This design was run with a modified .lib file in place of the original IHP SG13G2 PDK's. Gate delays, capacitances and power were changed (see the excerpt below), so these are not the results of the original IHP SG13G2. The PDK's .lef, .gds and wire RC files are unchanged.

**src/rtl/device_serial_tx.sv**
```systemverilog
// UART-style serial transmitter fed from two register-file slots (data byte, control byte).
// A frame is requested by flipping bit 0 of the control slot; extra requests mid-frame queue one follow-on frame.
module device_serial_tx #(
    parameter int DATA_WIDTH   = 8,
    parameter int CLKS_PER_BIT = 16,
    parameter int COUNT_WIDTH  = 8
) (
    input  logic                   clk,
    input  logic                   reset,
    input  logic [DATA_WIDTH-1:0]  tx_data,
    input  logic [DATA_WIDTH-1:0]  tx_ctrl,
    output logic                   serial_out,
    output logic                   busy,
    output logic [COUNT_WIDTH-1:0] frames_sent
);

    localparam int BAUD_W = (CLKS_PER_BIT > 1) ? $clog2(CLKS_PER_BIT) : 1;
    localparam int IDX_W  = $clog2(DATA_WIDTH + 1);
    localparam logic [BAUD_W-1:0] LAST_BAUD = BAUD_W'(CLKS_PER_BIT - 1);
    localparam logic [IDX_W-1:0]  LAST_IDX  = IDX_W'(DATA_WIDTH - 1);

    typedef enum logic [2:0] {IDLE, START, DATA, PARITY, STOP} state_t;

    state_t                 r_state, w_state_nxt;
    logic [BAUD_W-1:0]      r_baud, w_baud_nxt;
    logic [IDX_W-1:0]       r_idx, w_idx_nxt;
    logic [DATA_WIDTH-1:0]  r_shift, w_shift_nxt;
    logic                   r_parity, w_parity_nxt;
    logic                   r_parity_en, w_parity_en_nxt;
    logic                   r_two_stop, w_two_stop_nxt;
    logic                   r_pending, w_pending_nxt;
    logic                   r_serial, w_serial_nxt;
    logic                   r_busy, w_busy_nxt;
    logic [COUNT_WIDTH-1:0] r_frames, w_frames_nxt;
    logic                   r_last_toggle;
    logic                   w_req;
    logic                   w_bit_end;

    generate
        if (DATA_WIDTH > 3) begin : g_unused
            logic w_unused_ctrl;
            assign w_unused_ctrl = ^tx_ctrl[DATA_WIDTH-1:3];
        end
    endgenerate

    assign w_req     = tx_ctrl[0] ^ r_last_toggle;
    assign w_bit_end = (r_baud == LAST_BAUD);

    assign serial_out  = r_serial;
    assign busy        = r_busy;
    assign frames_sent = r_frames;

    always_comb begin
        w_state_nxt     = r_state;
        w_baud_nxt      = w_bit_end ? '0 : r_baud + 1'b1;
        w_idx_nxt       = r_idx;
        w_shift_nxt     = r_shift;
        w_parity_nxt    = r_parity;
        w_parity_en_nxt = r_parity_en;
        w_two_stop_nxt  = r_two_stop;
        w_pending_nxt   = r_pending | (w_req && (r_state != IDLE));
        w_serial_nxt    = r_serial;
        w_busy_nxt      = r_busy;
        w_frames_nxt    = r_frames;

        case (r_state)
            IDLE: begin
                w_baud_nxt   = '0;
                w_serial_nxt = 1'b1;
                if (w_req) begin
                    w_shift_nxt     = tx_data;
                    w_parity_en_nxt = tx_ctrl[1];
                    w_two_stop_nxt  = tx_ctrl[2];
                    w_parity_nxt    = 1'b0;
                    w_state_nxt     = START;
                    w_serial_nxt    = 1'b0;
                    w_busy_nxt      = 1'b1;
                end
            end
            START: begin
                if (w_bit_end) begin
                    w_state_nxt  = DATA;
                    w_idx_nxt    = '0;
                    w_serial_nxt = r_shift[0];
                end
            end
            DATA: begin
                if (w_bit_end) begin
                    w_parity_nxt = r_parity ^ r_shift[0];
                    w_shift_nxt  = r_shift >> 1;
                    w_idx_nxt    = r_idx + 1'b1;
                    w_serial_nxt = w_shift_nxt[0];
                    if (r_idx == LAST_IDX) begin
                        w_idx_nxt = '0;
                        if (r_parity_en) begin
                            w_state_nxt  = PARITY;
                            w_serial_nxt = w_parity_nxt;
                        end else begin
                            w_state_nxt  = STOP;
                            w_serial_nxt = 1'b1;
                        end
                    end
                end
            end
            PARITY: begin
                if (w_bit_end) begin
                    w_state_nxt  = STOP;
                    w_idx_nxt    = '0;
                    w_serial_nxt = 1'b1;
                end
            end
            STOP: begin
                // r_idx counts completed stop-bit periods when two stop bits are selected
                if (w_bit_end) begin
                    if (r_two_stop && (r_idx == '0)) begin
                        w_idx_nxt = IDX_W'(1);
                    end else begin
                        w_frames_nxt = r_frames + 1'b1;
                        if (r_pending || w_req) begin
                            w_pending_nxt   = 1'b0;
                            w_shift_nxt     = tx_data;
                            w_parity_en_nxt = tx_ctrl[1];
                            w_two_stop_nxt  = tx_ctrl[2];
                            w_parity_nxt    = 1'b0;
                            w_state_nxt     = START;
                            w_serial_nxt    = 1'b0;
                        end else begin
                            w_state_nxt  = IDLE;
                            w_busy_nxt   = 1'b0;
                        end
                    end
                end
            end
            default: begin
                w_state_nxt  = IDLE;
                w_serial_nxt = 1'b1;
                w_busy_nxt   = 1'b0;
            end
        endcase
    end

    always_ff @(posedge clk) begin
        r_last_toggle <= tx_ctrl[0];
        if (reset) begin
            r_state     <= IDLE;
            r_baud      <= '0;
            r_idx       <= '0;
            r_shift     <= '0;
            r_parity    <= 1'b0;
            r_parity_en <= 1'b0;
            r_two_stop  <= 1'b0;
            r_pending   <= 1'b0;
            r_serial    <= 1'b1;
            r_busy      <= 1'b0;
            r_frames    <= '0;
        end else begin
            r_state     <= w_state_nxt;
            r_baud      <= w_baud_nxt;
            r_idx       <= w_idx_nxt;
            r_shift     <= w_shift_nxt;
            r_parity    <= w_parity_nxt;
            r_parity_en <= w_parity_en_nxt;
            r_two_stop  <= w_two_stop_nxt;
            r_pending   <= w_pending_nxt;
            r_serial    <= w_serial_nxt;
            r_busy      <= w_busy_nxt;
            r_frames    <= w_frames_nxt;
        end
    end

endmodule

```
**config.mk**
```make
export PLATFORM = ihp-sg13g2
export DESIGN_NAME = device_serial_tx
export DESIGN_NICKNAME = d
export VERILOG_FILES = /design/src/rtl/device_serial_tx.sv
export SDC_FILE = /design/constraint.sdc
export NUM_CORES = 1
export LEC_CHECK = 0
export BUFFER_PORTS_ARGS = -buffer_cell sg13g2_buf_4
export CAP_MARGIN = 30
export CORE_UTILIZATION = 36
export DETAILED_ROUTE_END_ITERATION = 10
export LIB_FILES = /design/modified/sg13g2_stdcell_typ_1p20V_25C.lib
export PLACE_DENSITY = 0.51
export SETUP_SLACK_MARGIN = 0.15
export SKIP_CTS_REPAIR_TIMING = 1
export SYNTH_ARGS = -nofsm -noshare
export SYNTH_HDL_FRONTEND = slang
export SYNTH_SLANG_ARGS = --single-unit
```
**constraint.sdc**
```tcl
create_clock -name clk -period 3.3 [get_ports clk]
set_input_delay 0.165 -clock clk [delete_from_list [all_inputs] [get_ports clk]]
set_output_delay 0.165 -clock clk [all_outputs]
set_load 0.005 [all_outputs]
```
**ihp-sg13g2_excerpts/config.mk**
```make
# Some lines of ihp-sg13g2/config.mk
# A value set with ?= is a default, which the design's own settings replace.
export DONT_USE_CELLS += \
sg13g2_lgcp_1 \
sg13g2_sighold \
sg13g2_slgcp_1 \
sg13g2_dfrbp_2
export MIN_ROUTING_LAYER    ?= Metal2
export MAX_ROUTING_LAYER    ?= Metal5
```
**ihp-sg13g2_excerpts/tech.lef**
```lef
# Some lines of ihp-sg13g2/lef/sg13g2_tech.lef
LAYER Metal2
  TYPE ROUTING ;
  DIRECTION VERTICAL ;
  PITCH 0.48 ;
  WIDTH 0.20 ;
END Metal2
LAYER Metal3
  TYPE ROUTING ;
  DIRECTION HORIZONTAL ;
  PITCH 0.42 ;
  WIDTH 0.20 ;
END Metal3
LAYER Metal4
  TYPE ROUTING ;
  DIRECTION VERTICAL ;
  PITCH 0.48 ;
  WIDTH 0.20 ;
END Metal4
LAYER Metal5
  TYPE ROUTING ;
  DIRECTION HORIZONTAL ;
  PITCH 0.42 ;
  WIDTH 0.20 ;
END Metal5
# Some lines of ihp-sg13g2/lef/sg13g2_stdcell.lef
SITE CoreSite
  CLASS CORE ;
  SIZE 0.48 BY 3.78 ;
END CoreSite
```
**ihp-sg13g2_excerpts/setRC.tcl**
```tcl
# Some lines of ihp-sg13g2/setRC.tcl
# Resistance in kohm and capacitance in pF, per um of wire. Final timing uses extracted values instead.
set_layer_rc -layer Metal2 -resistance 2.53519E-03 -capacitance 1.69121E-04
set_layer_rc -layer Metal3 -resistance 1.54329E-03 -capacitance 1.82832E-04
set_layer_rc -layer Metal4 -resistance 6.31424E-04 -capacitance 1.66454E-04
set_layer_rc -layer Metal5 -resistance 6.84051E-04 -capacitance 8.57431E-05
set_wire_rc -signal -resistance 2.07259E-03 -capacitance 1.73072E-04
set_wire_rc -clock -resistance 2.48603E-03 -capacitance 1.44812E-04
```
**ihp-sg13g2_excerpts/modified/cells.lib**
```liberty
/* modified .lib: these are not the original PDK's values */
/* Excerpt of the modified library that the flow read. It holds, for a selection of cell families,
   the type with the most total area after synthesis (run 1). Some cells of the worst setup path
   after layout (run 1) are included. Some of that path's arcs have their delay table, with only the
   index points near the path's slews and loads. Of an arc's conditions, only those that set its
   delay on the path are kept. Further tables are examples, with their first few index points only.
   Other cells, attributes and tables are omitted. */
/* /design/modified/sg13g2_stdcell_typ_1p20V_25C.lib (modified) */
library (sg13g2_stdcell_typ_1p20V_25C) {
  delay_model : table_lookup;
  capacitive_load_unit (1,pf);
  leakage_power_unit : "1pW";
  time_unit : "1ns";
  voltage_unit : "1V";
  nom_voltage : 1.2;
  power_lut_template (POWER_7x7ds1) {
    variable_1 : input_transition_time;
    variable_2 : total_output_net_capacitance;
  }
  lu_table_template (TIMING_DELAY_7x7ds1) {
    variable_1 : input_net_transition;
    variable_2 : total_output_net_capacitance;
  }
  power_lut_template (passive_POWER_7x1ds1) {
    variable_1 : input_transition_time;
  }
  cell (sg13g2_a21oi_1) {
    area : 9.072;
    cell_leakage_power : 145.386;
    pin (Y) {
      direction : "output";
      function : "!((A1*A2)+B1)";
      timing () {
        related_pin : "A1";
        timing_sense : negative_unate;
        timing_type : combinational;
        cell_fall (TIMING_DELAY_7x7ds1) {
          index_1 ("0.174, 0.3294");
          index_2 ("0.001, 0.0234");
          values ( \
            "0.082523, 0.202574", \
            "0.106519, 0.258164" \
          );
        }
      }
    }
    pin (A1) {
      direction : "input";
      capacitance : 0.00352629;
    }
    pin (A2) {
      direction : "input";
      capacitance : 0.0035679;
    }
    pin (B1) {
      direction : "input";
      capacitance : 0.0033676;
    }
  }
  cell (sg13g2_and2_1) {
    area : 9.072;
    cell_leakage_power : 334.392;
    pin (X) {
      direction : "output";
      function : "(A*B)";
      timing () {
        related_pin : "A";
        timing_sense : positive_unate;
        timing_type : combinational;
        cell_rise (TIMING_DELAY_7x7ds1) {
          index_1 ("0.0186, 0.0966");
          index_2 ("0.001, 0.0234");
          values ( \
            "0.0649715, 0.13238", \
            "0.0965175, 0.16488" \
          );
        }
      }
    }
    pin (A) {
      direction : "input";
      capacitance : 0.0022883;
    }
    pin (B) {
      direction : "input";
      capacitance : 0.00228251;
    }
  }
  cell (sg13g2_buf_1) {
    area : 7.2576;
    pin (X) {
      direction : "output";
      function : "A";
      timing () {
        related_pin : "A";
        timing_sense : positive_unate;
        timing_type : combinational;
        cell_rise (TIMING_DELAY_7x7ds1) {
          index_1 ("0.3294, 0.6408");
          index_2 ("0.039, 0.0648");
          values ( \
            "0.310194, 0.400424", \
            "0.368067, 0.458183" \
          );
        }
      }
    }
    pin (A) {
      direction : "input";
      capacitance : 0.00221812;
    }
  }
  cell (sg13g2_buf_4) {
    area : 14.5152;
    cell_leakage_power : 465.549;
    pin (X) {
      direction : "output";
      function : "A";
    }
    pin (A) {
      direction : "input";
      capacitance : 0.00362811;
    }
  }
  cell (sg13g2_dfrbpq_1) {
    area : 48.9888;
    cell_leakage_power : 847.457;
    pin (Q) {
      direction : "output";
      function : "IQ";
      timing () {
        related_pin : "CLK";
        timing_sense : non_unate;
        timing_type : rising_edge;
        cell_rise (TIMING_DELAY_7x7ds1) {
          index_1 ("0.0186, 0.0966, 0.174");
          index_2 ("0.001, 0.0234, 0.039, 0.0648");
          values ( \
            "0.243847, 0.345627, 0.4132, 0.525318", \
            "0.302457, 0.405135, 0.472889, 0.584448", \
            "0.342501, 0.44499, 0.512727, 0.624268" \
          );
        }
      }
    }
    pin (CLK) {
      direction : "input";
      capacitance : 0.00285277;
      internal_power () {
        rise_power (passive_POWER_7x1ds1) {
          index_1 ("0.0186, 0.0966");
          values ( \
            "0.00972118, 0.00938124" \
          );
        }
      }
    }
    pin (D) {
      direction : "input";
      capacitance : 0.00146221;
    }
    pin (RESET_B) {
      direction : "input";
      capacitance : 0.00523926;
    }
    ff (IQ,IQN) {
      clear : "RESET_B'";
      clocked_on : "CLK";
      next_state : "D";
    }
  }
  cell (sg13g2_inv_1) {
    area : 5.4432;
    cell_leakage_power : 97.655;
    pin (Y) {
      direction : "output";
      function : "!(A)";
      timing () {
        related_pin : "A";
        timing_sense : negative_unate;
        timing_type : combinational;
        cell_rise (TIMING_DELAY_7x7ds1) {
          index_1 ("0.0186, 0.0966, 0.174");
          index_2 ("0.001, 0.0234");
          values ( \
            "0.0294075, 0.121403", \
            "0.0569618, 0.182152", \
            "0.0707268, 0.230273" \
          );
        }
      }
    }
    pin (A) {
      direction : "input";
      capacitance : 0.00286745;
    }
  }
  cell (sg13g2_mux2_1) {
    area : 18.144;
    cell_leakage_power : 421.24;
    pin (X) {
      direction : "output";
      function : "(!S*A0)+(S*A1)";
      timing () {
        related_pin : "S";
        timing_sense : negative_unate;
        timing_type : combinational;
        when : "(A0 * !A1)";
        cell_fall (TIMING_DELAY_7x7ds1) {
          index_1 ("0.174, 0.3294");
          index_2 ("0.001, 0.0234");
          values ( \
            "0.291832, 0.391321", \
            "0.337911, 0.437542" \
          );
        }
      }
      internal_power () {
        related_pin : "S";
        rise_power (POWER_7x7ds1) {
          index_1 ("0.0186, 0.0966, 0.174");
          index_2 ("0.001, 0.0234");
          values ( \
            "0.008986, 0.0093628", \
            "0.00889558, 0.00925326", \
            "0.00886469, 0.00915228" \
          );
        }
      }
    }
    pin (A0) {
      direction : "input";
      capacitance : 0.00261372;
    }
    pin (A1) {
      direction : "input";
      capacitance : 0.00271153;
    }
    pin (S) {
      direction : "input";
      capacitance : 0.00474729;
    }
  }
  cell (sg13g2_nand3_1) {
    area : 9.072;
    cell_leakage_power : 211.859;
    pin (Y) {
      direction : "output";
      function : "!(A*B*C)";
      timing () {
        related_pin : "A";
        timing_sense : negative_unate;
        timing_type : combinational;
        cell_fall (TIMING_DELAY_7x7ds1) {
          index_1 ("0.0966, 0.174, 0.3294");
          index_2 ("0.001, 0.0234, 0.039");
          values ( \
            "0.115238, 0.360354, 0.515719", \
            "0.142151, 0.418866, 0.577305", \
            "0.179522, 0.516604, 0.690766" \
          );
        }
      }
    }
    pin (A) {
      direction : "input";
      capacitance : 0.00339813;
    }
    pin (B) {
      direction : "input";
      capacitance : 0.0035512;
    }
    pin (C) {
      direction : "input";
      capacitance : 0.00351542;
    }
  }
  cell (sg13g2_nor2_1) {
    area : 7.2576;
    cell_leakage_power : 179.944;
    pin (Y) {
      direction : "output";
      function : "!(A+B)";
      timing () {
        related_pin : "B";
        timing_sense : negative_unate;
        timing_type : combinational;
        cell_rise (TIMING_DELAY_7x7ds1) {
          index_1 ("0.0186, 0.0966, 0.174, 0.3294, 0.6408");
          index_2 ("0.001, 0.0234, 0.039, 0.0648");
          values ( \
            "0.0450135, 0.213213, 0.327631, 0.515852", \
            "0.0740642, 0.258049, 0.372594, 0.561541", \
            "0.0897562, 0.30029, 0.41647, 0.605326", \
            "0.111171, 0.37448, 0.502671, 0.697535", \
            "0.140002, 0.485977, 0.644418, 0.866689" \
          );
        }
      }
      internal_power () {
        related_pin : "B";
        rise_power (POWER_7x7ds1) {
          index_1 ("0.0186, 0.0966");
          index_2 ("0.001, 0.0234");
          values ( \
            "0.0019538, 0.00231924", \
            "0.00188083, 0.00209769" \
          );
        }
      }
    }
    pin (A) {
      direction : "input";
      capacitance : 0.00316231;
    }
    pin (B) {
      direction : "input";
      capacitance : 0.00303582;
    }
  }
  cell (sg13g2_o21ai_1) {
    area : 9.072;
    cell_leakage_power : 240.616;
    pin (Y) {
      direction : "output";
      function : "!((A1+A2)*B1)";
      timing () {
        related_pin : "A1";
        timing_sense : negative_unate;
        timing_type : combinational;
        cell_rise (TIMING_DELAY_7x7ds1) {
          index_1 ("0.0186, 0.0966, 0.174");
          index_2 ("0.001, 0.0234, 0.039");
          values ( \
            "0.062831, 0.210209, 0.311125", \
            "0.0896274, 0.24067, 0.341852", \
            "0.107051, 0.266739, 0.368291" \
          );
        }
      }
    }
    pin (A1) {
      direction : "input";
      capacitance : 0.00370871;
    }
    pin (A2) {
      direction : "input";
      capacitance : 0.00367466;
    }
    pin (B1) {
      direction : "input";
      capacitance : 0.00353059;
    }
  }
  cell (sg13g2_or4_1) {
    area : 14.5152;
    cell_leakage_power : 176.235;
    pin (X) {
      direction : "output";
      function : "(A+B+C+D)";
      timing () {
        related_pin : "A";
        timing_sense : positive_unate;
        timing_type : combinational;
        cell_rise (TIMING_DELAY_7x7ds1) {
          index_1 ("0.0186, 0.0966, 0.174");
          index_2 ("0.001, 0.0234");
          values ( \
            "0.083762, 0.170117", \
            "0.137181, 0.223346", \
            "0.174095, 0.261791" \
          );
        }
      }
    }
    pin (A) {
      direction : "input";
      capacitance : 0.00225143;
    }
    pin (B) {
      direction : "input";
      capacitance : 0.00217252;
    }
    pin (C) {
      direction : "input";
      capacitance : 0.00214402;
    }
    pin (D) {
      direction : "input";
      capacitance : 0.00207259;
    }
  }
  cell (sg13g2_tiehi) {
    area : 7.2576;
    cell_leakage_power : 88.2605;
    pin (L_HI) {
      direction : "output";
      function : "1";
    }
  }
  cell (sg13g2_xnor2_1) {
    area : 14.5152;
    cell_leakage_power : 502.499;
    pin (Y) {
      direction : "output";
      function : "!(A^B)";
      timing () {
        related_pin : "A";
        timing_sense : non_unate;
        timing_type : combinational;
        cell_rise (TIMING_DELAY_7x7ds1) {
          index_1 ("0.0186, 0.0966, 0.174");
          index_2 ("0.001, 0.0234");
          values ( \
            "0.0968251, 0.331819", \
            "0.145849, 0.389078", \
            "0.176304, 0.438533" \
          );
        }
      }
    }
    pin (A) {
      direction : "input";
      capacitance : 0.0053407;
    }
    pin (B) {
      direction : "input";
      capacitance : 0.00483389;
    }
  }
}
```
Results with the modified .lib:
---- Word-level counts from Yosys, hierarchy flattened ----
Index checks and enable logic that the tools add are counted.
storage, ports and cells
  register bits ........................... 34
  input bits .............................. 18
  output and inout bits ................... 10
cells by class
  add/subtract/negate cells ............... 3
  equal/unequal tests ..................... 17
  muxes and demuxes ....................... 54
  bitwise logic cells ..................... 5
  reduce and logical (&&, ||, !) cells .... 19
operator list
  cell                                                 count
  two-way mux 8 bit                                    5
  two-way mux 1 bit                                    28
  two-way mux 3 bit                                    8
  case mux 8 bit (3 select lines)                      1
  two-way mux 4 bit                                    5
  != test 2 bit, second input constant                 10
  case mux 3 bit (5 select lines)                      1
  AND reduction 5 bit                                  3
  case mux 4 bit (3 select lines)                      1
  AND reduction 6 bit                                  2
  nonzero test 3 bit                                   3
  adder 4 x 1 -> 4 bit, second input constant          2
  adder 8 x 1 -> 8 bit, second input constant          1
  AND reduction 7 bit                                  1
  equality test 3 x 2 -> 1 bit, second input constant  2
  case mux 1 bit (3 select lines)                      2
  OR reduction 3 bit                                   2
  case mux 1 bit (5 select lines)                      1
  equality test 4 x 3 -> 1 bit, second input constant  1
  equality test 4 bit, second input constant           1
  logical NOT 4 bit                                    1
  case mux 1 bit (2 select lines)                      2
  equality test 3 x 1 -> 1 bit, second input constant  1
  equality test 3 bit, second input constant           1
  other kinds (10)                                     13

---- Longest topological paths before layout ----
Gate-level depths: netlist (run 1).
  word-level depth ........................ 7
  depth in mapped cells ................... 7
  gate-level depth less buffers ........... 5

---- Worst setup path before layout (run 1) ----
OpenSTA, ideal clock, no wires.
  path type ............................... flip-flop to flip-flop
  start point ............................. register r_baud[0]
  end point ............................... register r_state[0]
  library setup time ...................... 0.195 ns
  arrival time ............................ 1.465 ns
  required time ........................... 3.105 ns
  slack ................................... 1.640 ns
  cell stages (with the launch flop) ...... 7
  buffers on the path ..................... 1
  cells stage by stage .................... dfrbpq_1 -> nand3_1 -> nor2_1 -> buf_2 -> nand4_1 -> a221oi_1 -> nor2b_1
between the ends
  word-level cells in the longest chain between the ends .. 3
  elaborated cells on any way between the ends .. 6
  classes of those cells .................. 5 x eq/ne; 1 x reduce/logical
RTL lines
  what                                      RTL line  text
  start, declared                           25        logic [BAUD_W-1:0] r_baud, w_baud_nxt;
  start signal, assigned                    158       r_baud <= w_baud_nxt;
  equality test 4 bit (*)                   47        assign w_bit_end = (r_baud == LAST_BAUD);
  != test 2 bit (no source line)            n/a
  AND reduction 7 bit (no source line) (*)  n/a
  end signal, assigned                      157       r_state <= w_state_nxt;
  end, declared                             24        state_t r_state, w_state_nxt;
Mark *: on every way between the ends. The rest lies on a longest branch, timed or not.
A chain may end at the register's enable or synchronous reset.

---- Worst setup path after layout (run 1) ----
  start point ............................. register r_baud[0]
  end point ............................... register r_parity_en
between the ends
  word-level cells in the longest chain between the ends .. 3
RTL lines
  what                                  RTL line  text
  equality test 4 bit                   47
  != test 2 bit (no source line)        n/a
  AND reduction 5 bit (no source line)  n/a
  end signal, assigned                  162       r_parity_en <= w_parity_en_nxt;
  end, declared                         29        logic r_parity_en, w_parity_en_nxt;
Every way passes these cells.

---- Cells and area after synthesis (run 1), for the excerpt's cell types ----
instances and area
  cell type                      count  area (µm²)
  dfrbpq_1                       34     1665.6
  mux2_1                         11     199.6
  nor2_1                         24     174.2
  a21oi_1                        18     163.3
  o21ai_1                        15     136.1
  xnor2_1                        7      101.6
  nand3_1                        11     99.8
  buf_4                          4      58.1
  buf_1                          7      50.8
  and2_1                         5      45.4
  or4_1                          2      29.0
  inv_1                          5      27.2
  tiehi                          1      7.3
  types not in the excerpt (20)  82     901.7
  total                          226    3659.6

---- Worst setup path after layout (run 1), arc by arc ----
Extracted parasitics: loads include the wires, and delays are computed at the effective capacitance, not at the whole load.
start of the path
  path type ............................... flip-flop to flip-flop
  clock arrival at the launching flip-flop .. 0.2999 ns
arc by arc
  cell type  arc       edge in and out  input wire delay (ns)  slew at the input (ns)  output load (pF)  arc delay (ns)  arrival at the output (ns)
  dfrbpq_1   CLK -> Q  rise -> rise     0.0000                 0.0511                  0.0236            0.3710          0.6709
  nand3_1    A -> Y    rise -> fall     0.0003                 0.1586                  0.0092            0.2353          0.9064
  nor2_1     B -> Y    fall -> rise     0.0001                 0.1908                  0.0455            0.4728          1.3793
  buf_1      A -> X    rise -> rise     0.0012                 0.4924                  0.0427            0.3532          1.7337
  a21oi_1    A1 -> Y   rise -> fall     0.0005                 0.2276                  0.0040            0.1086          1.8429
  nor2_1     B -> Y    fall -> rise     0.0000                 0.0738                  0.0190            0.2094          2.0523
  mux2_1     S -> X    rise -> fall     0.0004                 0.2321                  0.0032            0.3191          2.3717
end of the path
  arrival time ............................ 2.3718 ns
  required time ........................... 3.4174 ns
  slack ................................... 1.0456 ns

Results with the modified .lib:
==> results.md, run 1 <==
* Status: completed
* Pleak at 551 nW
* Die area at 18,400 um^2
* Min Tclk post-route at 2.25 ns
* Die H at 136 um
* Inst Count DP at 281
* Pins over their fanout limit at 0
* Leading cell types in the layout, fill and taps excluded: 34 x dfrbpq_1, 34 x tiehi, 31 x buf_4, 24 x nor2_1, 18 x a21oi_1
* Final Instance Count excl. Fillers at 297
* CTS tree: built
* Routed WL at 6.65 mm
* Tapcell Cnt at 0
* Gr usage total at 5.35%
* Fillers at 634
* Area of the core at 9860 um^2
* Max-slew violations at 0
* Initial antenna violation count at 0
* Syn Area/Cell at 16.2 um^2
* ANT cells at 0
* F_max at 0.444 GHz
* Register area share after synthesis at 45.5%
* Ratio of cells with drive above 1 in the final layout at 13.8%
* Vias in the first global route at 1,844
* Die Wd at 136 um
* Final setup viols at 0
* Overall Power at 870 uW
* Clk pin slew, worst setup/hold paths at 0.05 ns
* Hold Fails Final Rpt at 0
* Worst min path class: input port to register
* Synthesis warning total at 1
* Worst setup EP type: register
* Power Density at 200 nW/um^2
* Finished Core Util at 44.1%
* DP HPWL at 5.00 mm
* Logic pwr share at 11.8%
* CP max FO at 8
* Max clock buf depth at 2
* # rows at 26
* Via/cell ratio at 5.93
* Initial Util at 37.1%
* Sequential power share at 60.0%
* Worst slew pin tran at 0.743 ns
* Startpoint types: register
* CTS Root Cell: buf_4
* DRC viols at 0
* CP required at 3.42 ns
* Multi-input logic area at 1810 um^2
* Max Cap Viol at 0
* Register area at 1670 um^2
* CP Class: register to register
* First-pass GRT wire length at 10.9 mm
* Number of port buffers at 22
* Sw frac at 19.7%
* Synthesized instance count at 226
* Clock Latency Late Sink at 0.31 ns
* Yosys cell types at 33
* Clock skew at 0.00966 ns
* Psw at 172 uW
* 1st-pass router iterations at 4
* Setup TNS at 0 ns
* Worst Path Arrival at 2.37 ns
* Nets@finish at 311
* Post-DRT Antenna Nets at 0
* I/O pin cnt at 28
* Vias at 1,760
* Largest net degree at the start of global routing at 9
* RSZ-0062 raised after global routing: no
* H-tree depth at 3
* #FFs+latches synth at 34
* Max-slew headroom at 70.4%
* Peak VDD IR at 2350 uV
* TritonCTS Buffers at 9
* Internal power at 698 uW
* CTS Sinks at 34
* Post-Syn Area at 3660 um^2
* Tcrit/Tclk final at 68.3%
* Share of total power in the clock network at 28.2%
* Final RePlAce weighted congestion at 0.466
* GRT overflow at 0
* Area growth syn-to-layout at 18.8%
* Routed WL per cell at 22.4 um
* 1st-iter DRT viols at 89
-- cells in the mapped netlist --
cell / instances / share of area, %
or3_2: 1 / 0.40
buf_8: 1 / 0.64
nor3_2: 7 / 3.1
a21oi_1: 18 / 4.5
buf_1: 7 / 1.4
tiehi: 1 / 0.20
a221oi_1: 2 / 0.79
xnor2_1: 7 / 2.8
nand4_1: 6 / 1.8
nor2_1: 24 / 4.8
xor2_1: 6 / 2.4
or4_1: 2 / 0.79
nand3b_1: 1 / 0.35
nand2b_1: 1 / 0.25
buf_4: 4 / 1.6
nor3_1: 15 / 3.7
nor2_2: 1 / 0.30
o21ai_1: 15 / 3.7
nand2_1: 10 / 2.0
and4_1: 1 / 0.40
nor2b_1: 7 / 1.7
and3_1: 1 / 0.35
a21o_1: 3 / 1.0
or2_1: 3 / 0.74
dfrbpq_1: 34 / 46
buf_2: 2 / 0.50
and2_1: 5 / 1.2
mux2_1: 11 / 5.5
nor4_1: 11 / 3.3
nand2_2: 1 / 0.30
nand3_1: 11 / 2.7
a22oi_1: 2 / 0.59
inv_1: 5 / 0.74
-- path summary, 6_finish.rpt --
check                 start          end  slack [ns]  cells after the start
setup reg to reg  r_baud[0]  r_parity_en        1.05                      6
setup / recovery  r_baud[0]  r_parity_en        1.05                      6
hold reg to reg   r_baud[0]    r_baud[0]        0.51                      1
hold / removal        reset   r_state[1]        0.09                      2
-- cells by family (layout without fill, tap and decap cells) --
logic type,Yosys count,in the layout,synth area share [%]
and+or+nand+nor,108,108,28.2
xor gates and xnor gates,13,13,5.16
buffers and inverters,19,57,4.86
other,1,34,0.198
muxes,11,11,5.45
DFF,34,34,45.5
AOI/OAI and AO/OA,40,40,10.6
-- sequential cells by signal, indices dropped and copies added (netlist names) --
name           flops
frames_sent        8
r_baud             4
r_last_toggle      1
r_parity_en        1
r_state            3
r_parity           1
busy               1
serial_out         1
r_two_stop         1
r_shift            8
r_pending          1
r_idx              4
-- power groups by stage --
stage	clock, mW	combinational, mW	sequential (mW)
global route	0.276	0.114	0.523
detailed placement	0	0.101	0.530
global placement	0	0.101	0.530
floorplan	0	0.0742	0.526
finish	0.246	0.103	0.522
CTS	0.254	0.101	0.522
-- through the flow --
step | cell area (um^2) | worst slack (ns) | hold slack [ns]
final | 4350 | 1.05 | 0.0898
after global routing | 4350 | 0.825 | 0.0719
after CTS | 4330 | 1.05 | -0.0257
after detailed placement | 4170 | 1.08 | 0.305
after global placement | 4170 | 1.05 | 0.303
after floorplan | 3900 | 1.64 | 0.215
-- cell type report --
| class | instances | area share (%) |
|---|---|---|
| Multi-Input combinational cell | 172 | 41.6 |
| Sequential cell | 34 | 38.3 |
| Tie cell | 34 | 5.67 |
| Inverter | 5 | 0.626 |
| Clock inverter | 6 | 0.751 |
| Clock buffer | 9 | 3.00 |
| Timing Repair Buffer | 37 | 10.1 |
-- per-layer routing --
metal | wire length, um | part of all wire (%) | global-route usage [%] | vias to the layer above
Metal5 | 0 | 0 | 0 | -
Metal4 | 83 | 1.2 | 0 | 0
Metal3 | 2980 | 45 | 8.57 | 21
Metal2 | 3580 | 54 | 13.4 | 799
Metal1 | - | - | - | 940
-- critical path, cell delays in order, from the launching register on --
cell and delay [ns]:
dfrbpq_1 0.37, nand3_1 0.24, nor2_1 0.47, buf_1 0.35
a21oi_1 0.11, nor2_1 0.21, mux2_1 0.32
No activity file was read; power rests on OpenSTA's default activity.
==> inputs of run 2 (changes only) <==
--- a/config.mk
+++ b/config.mk
@@ -10,7 +10,7 @@
 export CORE_UTILIZATION = 36
 export DETAILED_ROUTE_END_ITERATION = 10
 export LIB_FILES = /design/modified/sg13g2_stdcell_typ_1p20V_25C.lib
-export PLACE_DENSITY = 0.51
+export PLACE_DENSITY = 0.53
 export SETUP_SLACK_MARGIN = 0.15
 export SKIP_CTS_REPAIR_TIMING = 1
 export SYNTH_ARGS = -nofsm -noshare
==> constraint.sdc (replaced) <==
create_clock -name clk -period 1.8 [get_ports clk]
set_input_delay 0.09 -clock clk [delete_from_list [all_inputs] [get_ports clk]]
set_output_delay 0.09 -clock clk [all_outputs]
set_load 0.005 [all_outputs]
Results with the modified .lib:
==> run 2 against run 1 <==
Count of clock-buffer cells in the layout is the same. First-iteration DRC count shrank 16%. Register-to-register slack lost 0.96 ns. Cell count grew 15%.
==> results.md, run 2 (synthesis results as in run 1) <==
* Status: completed
* Min Tclk post-route at 1.71 ns (-0.541 ns)
* CTS Sinks at 34 (unchanged)
* Hold Path End: r_shift[7]
* Gr usage total at 5.44% (+0.089 points)
* Max-slew headroom at 88.9% (+19 points)
* Post-DRT Antenna Nets at 0 (unchanged)
* Peak VDD IR at 3230 uV (+38%)
* Reg2Reg Setup Slack at 0.09 ns (-0.96 ns)
* Largest net degree at the start of global routing at 9 (unchanged)
* Hold Fails Final Rpt at 0 (unchanged)
* Tcrit/Tclk final at 95.2% (+27 points)
* DRC viols at 0 (unchanged)
* Tapcell Cnt at 0 (unchanged)
* Pleak at 510 nW (-7.4%)
* 1st-pass router iterations at 4 (unchanged)
* Slowest CP cell: dfrbpq_2
* Leading cell types in the layout, fill and taps excluded: 41 x buf_1, 34 x tiehi, 34 x buf_4, 28 x dfrbpq_1, 21 x nor2_1
* First-pass GRT wire length at 11.0 mm (+0.33%)
* Initial antenna violation count at 0 (unchanged)
* CP Class: register to register
* Worst setup EP type: register
* Hold Path Origin: tx_data[7]
* Inst Count DP at 303 (+7.8%)
* F_max at 0.584 GHz (+32%)
* Max Cap Viol at 0 (unchanged)
* Worst path max stage delay at 0.32 ns (-0.15 ns)
* CP max FO at 8 (unchanged)
* Metal4 wire length at 102 um (+23%)
* Area growth syn-to-layout at 34.1%
* Ratio of cells with drive above 1 in the final layout at 23.8% (+9.9 points)
* WL Metal3 at 3.04 mm (+1.8%)
* Reg2reg start: r_baud[0]
* Clk pin slew, worst setup/hold paths at 0.05 ns (about the same)
* Die Wd at 136 um (unchanged)
* Nets@finish at 355 (+14%)
* Worst R2R Path Depth at 7 (+1)
* Power Density at 334 nW/um^2 (+67%)
* Worst Path Arrival at 1.82 ns (-0.55 ns)
* CP Cell Sequence: nand3_1, nor2_2, buf_8, buf_1, nand4_1, xor2_1, nor2_1
* Finished Core Util at 49.8% (+5.7 points)
* Final Instance Count excl. Fillers at 341 (+15%)
* H-tree depth at 3 (unchanged)
* RSZ-0062 raised after global routing: yes
* ANT cells at 0 (unchanged)
* Pins over their fanout limit at 0 (unchanged)
* Routed WL per cell at 20.4 um (-8.7%)
* Cell family with most CP delay: simple AND/OR/NAND/NOR gates
* CP required at 1.90 ns (-1.52 ns)
* Number of port buffers at 22 (unchanged)
* Most common cell after layout, fill and taps aside: buf_1
* Hold Crit Depth at 4 (+2)
* Overall Power at 1.64 mW (+89%)
* Register area at 1680 um^2 (+0.65%)
* Area of the core at 9860 um^2 (unchanged)
* Worst slew pin tran at 0.278 ns (-0.465 ns)
* GRT overflow at 0 (unchanged)
* Max-slew violations at 0 (unchanged)
* Vias at 1,870 (+6.3%)
* # rows at 26 (unchanged)
* Final setup viols at 0 (unchanged)
* Metal2 WL at 3.83 mm (+7.0%)
* Routed WL at 6.97 mm (+4.9%)
* Final RePlAce weighted congestion at 0.481 (+3.3%)
* Via/cell ratio at 5.48 (-7.5%)
* I/O pin cnt at 28 (unchanged)
* DP HPWL at 5.17 mm (+3.4%)
* 1st-iter DRT viols at 75 (-16%)
* TritonCTS Buffers at 9 (unchanged)
* Startpoint types: register
* Vias in the first global route at 1,848 (+0.22%)
* Initial Util at 37.1% (unchanged)
* Fillers at 620 (-2.2%)
* Max clock buf depth at 2 (unchanged)
* Worst min path class: input port to register
* Buf/Inv on CP at 2 (+1)
* Clock skew at 0.0105 ns (+0.000814 ns)
* Die H at 136 um (unchanged)
* R2r endpoint: frames_sent[1]
* CTS tree: built
* CTS Root Cell: buf_4
* Multi-input logic area at 1930 um^2 (+6.4%)
* Clock Latency Late Sink at 0.30 ns (about the same)
* Die area at 18,400 um^2 (unchanged)
-- run 2: changes by cell type in the layout (fill, tap and decap cells not counted), sizes merged --
cell | before | now
dlygate4sd3 | 1 | 2
buf | 45 | 88
-- run 2: worst reg2reg max path, stage by stage, from the launching register on --
cell and delay [ns]:
dfrbpq_2 0.32, nand3_1 0.25, nor2_2 0.17, buf_8 0.15
buf_1 0.09, nand4_1 0.19, xor2_1 0.26, nor2_1 0.09
-- run 2: worst max path at each step --
stage | start | cells past startpoint | to
after CTS | r_baud[2] | 5 | frames_sent[4]
final | r_baud[0] | 7 | frames_sent[1]
after global routing | r_baud[0] | 7 | r_state[0]
after floorplan | r_last_toggle | 5 | serial_out
after detailed placement | r_baud[2] | 5 | frames_sent[4]
after global placement | r_baud[2] | 5 | frames_sent[4]
-- run 2: area by class of cell --
type                    count  area share, %
multi-input cells         172           39.2
flip-flops and latches     34           34.2
repair buffers             81           17.7
tie cells                  34           5.03
clock buffers               9           2.66
clock inverters             6          0.665
inverters                   5          0.555
-- run 2: metrics by stage --
stage / hold slack (ns) / instance area (um^2) / setup WS (ns) / setup TNS (ns)
final: 0.115 / 4910 / 0.0867 / 0
after CTS: -0.102 / 4530 / -0.0155 / -0.0325
after global placement: 0.228 / 4360 / 0.0281 / 0
after global routing: 0.0979 / 4910 / 0.00250 / 0
after detailed placement: 0.231 / 4360 / 0.0108 / 0
after floorplan: 0.140 / 3900 / 0.169 / 0
-- run 2: routing by layer --
layer | global-route usage [%] | share of wire (%)
Metal2 | 13.2 | 55
Metal3 | 8.94 | 44
Metal4 | 0.0511 | 1.5
Metal5 | 0 | 0
-- run 2: power by group --
group / total (mW) / internal, mW / switching [mW]
clock: 0.451 / 0.255 / 0.196
combinational: 0.231 / 0.119 / 0.112
sequential: 0.959 / 0.939 / 0.0194
==> inputs of run 3 (changes only) <==
--- a/config.mk
+++ b/config.mk
@@ -7,11 +7,12 @@
 export LEC_CHECK = 0
 export BUFFER_PORTS_ARGS = -buffer_cell sg13g2_buf_4
 export CAP_MARGIN = 30
-export CORE_UTILIZATION = 36
+export CELL_PAD_IN_SITES_DETAIL_PLACEMENT = 2
+export CELL_PAD_IN_SITES_GLOBAL_PLACEMENT = 2
+export CORE_UTILIZATION = 35
 export DETAILED_ROUTE_END_ITERATION = 10
 export LIB_FILES = /design/modified/sg13g2_stdcell_typ_1p20V_25C.lib
-export PLACE_DENSITY = 0.53
-export SETUP_SLACK_MARGIN = 0.15
+export PLACE_DENSITY = 0.75
 export SKIP_CTS_REPAIR_TIMING = 1
 export SYNTH_ARGS = -nofsm -noshare
 export SYNTH_HDL_FRONTEND = slang
Results with the modified .lib:
==> run 3 against run 2 <==
Fmax decreased by 2.6%. Critical path type unchanged. Wire length increased by 18%. Global-route usage increased by 0.85 points. Via count increased by 0.75%. Flip-flop and latch count unchanged. Clock skew decreased by 0.0035 ns. First-iteration DRC count increased by 16%. Count of clock-buffer cells in the layout unchanged. Cell area decreased by 4.5%. Critical path depth unchanged. Critical endpoint is now frames_sent[6]. Highest routed layer unchanged.
==> results.md, run 3 (synthesis results as in run 1) <==
* Status: completed
* Max-slew headroom at 89.2% (+0.32 points)
* Max Cap Viol at 0 (unchanged)
* DRC viols at 0 (unchanged)
* Worst min path class: input port to register
* CTS Root Cell: buf_4
* Final setup viols at 0 (unchanged)
* Number of port buffers at 22 (unchanged)
* Vias in the first global route at 2,092 (+13%)
* Pins over their fanout limit at 0 (unchanged)
* Worst setup EP type: register
* Clk pin slew, worst setup/hold paths at 0.05 ns (about the same)
* Tcrit/Tclk final at 97.7% (+2.5 points)
* Metal2 WL at 4.58 mm (+19%)
* Ratio of cells with drive above 1 in the final layout at 20.2% (-3.5 points)
* TritonCTS Buffers at 9 (unchanged)
* CTS Sinks at 34 (unchanged)
* Startpoint types: register
* CP Class: register to register
* Area of the core at 10,000 um^2 (+1.4%)
* R2r endpoint: frames_sent[6]
* Final setup margin at 0.0411 ns (-0.0456 ns)
* Final RePlAce weighted congestion at 0.469 (-2.5%)
* Hold Path Origin: tx_data[7]
* Leading cell types in the layout, fill and taps excluded: 35 x buf_4, 34 x tiehi, 30 x dfrbpq_1, 30 x buf_1, 22 x nor2_1
* Tapcell Cnt at 0 (unchanged)
* H-tree depth at 3 (unchanged)
* Peak VDD IR at 3790 uV (+17%)
* Largest net degree at the start of global routing at 9 (unchanged)
* Min Tclk post-route at 1.76 ns (+0.0456 ns)
* Nets@finish at 340 (-4.2%)
* Dpl ws at -0.0752 ns (-0.0861 ns)
* GRT overflow at 0 (unchanged)
* Clock Latency Late Sink at 0.30 ns (about the same)
* Die area at 18,800 um^2 (+2.1%)
* Max clock buf depth at 2 (unchanged)
* Initial antenna violation count at 0 (unchanged)
* Clock skew at 0.00701 ns (-0.00347 ns)
* Metal4 wire length at 120 um (+18%)
* Final Instance Count excl. Fillers at 326 (-4.4%)
* CP required at 1.90 ns (about the same)
* Reg2Reg Setup Slack at 0.04 ns (-0.05 ns)
* F_max at 0.569 GHz (-2.6%)
* Inst Count DP at 301 (-0.66%)
* First-pass GRT wire length at 13.4 mm (+22%)
* Pleak at 532 nW (+4.4%)
* Max-slew violations at 0 (unchanged)
* Hold Path End: r_shift[7]
* Power Density at 350 nW/um^2 (+4.6%)
* ANT cells at 0 (unchanged)
* CTS tree: built
* Die Wd at 137 um (+1.1%)
* Fillers at 671 (+8.2%)
* Worst R2R Path Depth at 7 (unchanged)
* 1st-pass router iterations at 4 (unchanged)
* Routed WL per cell at 25.3 um (+24%)
* I/O pin cnt at 28 (unchanged)
* Most common cell after layout, fill and taps aside: buf_4
* Initial Util at 36.6% (-0.53 points)
* CP max FO at 7 (-1)
* Hold Fails Final Rpt at 0 (unchanged)
* Die H at 137 um (+1.1%)
* Reg2reg start: r_idx[3]
* DP HPWL at 6.09 mm (+18%)
* Worst slew pin tran at 0.270 ns (-0.00797 ns)
* Vias at 1,884 (+0.75%)
* Hold Crit Depth at 4 (unchanged)
* Area growth syn-to-layout at 28.1%
* # rows at 26 (unchanged)
* Post-DRT Antenna Nets at 0 (unchanged)
* WL Metal3 at 3.54 mm (+17%)
* Gr usage total at 6.28% (+0.85 points)
* Routed WL at 8.24 mm (+18%)
* Via/cell ratio at 5.78 (+5.4%)
* RSZ-0062 raised after global routing: yes
* Worst Path Arrival at 1.86 ns (+0.04 ns)
* 1st-iter DRT viols at 87 (+16%)
==> run 3: cell count changes in the layout (fill, tap and decap cells not counted), sizes merged <==
cell,before,now
buf,88,74
dlygate4sd3,2,1
==> run 3: through the flow <==
stage	instance area [um^2]	util [%]	total power [mW]	setup TNS [ns]	hold WS [ns]
final	4690	46.9	1.64	0	0.123
after detailed placement	4340	43.4	1.17	-0.640	0.229
after floorplan	3900	-	1.10	0	0.140
after global routing	4690	46.9	1.72	-0.965	0.116
after CTS	4510	45.1	1.64	-1.26	-0.105
after global placement	4340	43.4	1.17	-0.0389	0.228
==> run 3: critical path, cell delays in order, from the launching register on <==
cell      delay, ns
dfrbpq_1       0.28
nand2b_2       0.24
nor4_2         0.21
buf_4          0.24
buf_4          0.17
nor4_1         0.08
xnor2_1        0.22
nor2_2         0.11
==> run 3: worst max-delay path by stage <==
stage               from              to  slack (ns)  cells after the start
2_1_floorplan  r_baud[0]      r_state[0]        0.14                      6
3_3_place_gp   r_baud[2]      r_shift[4]       -0.01                      5
3_5_place_dp   r_baud[2]  frames_sent[6]       -0.08                      5
4_1_cts        r_baud[2]      r_shift[6]       -0.12                      5
5_1_grt         r_idx[3]  frames_sent[0]       -0.14                      7
6_report        r_idx[3]  frames_sent[6]        0.04                      7
==> run 3: power by group <==
part	total, mW	internal [mW]	switching [mW]
combinational	0.223	0.107	0.116
sequential	0.957	0.938	0.0185
clock	0.460	0.255	0.204
total	1.64	1.30	0.338
==> run 3: metal layers <==
metal | vias to the layer above | part of all wire, % | track usage [%]
Metal5 | - | 0 | 0
Metal4 | 0 | 1.5 | 0.392
Metal3 | 25 | 43 | 9.50
Metal2 | 863 | 56 | 16.1
Metal1 | 996 | - | -
==> run 3: layout make-up <==
cell class | instances | area (um^2) | area share [%]
inverter | 5 | 27.2 | 0.580
clock buffer | 9 | 131 | 2.79
tie | 34 | 247 | 5.26
multi-input combinational | 172 | 1860 | 39.6
sequential | 34 | 1670 | 35.7
clock inverter | 6 | 32.7 | 0.697
timing repair buffer | 66 | 722 | 15.4
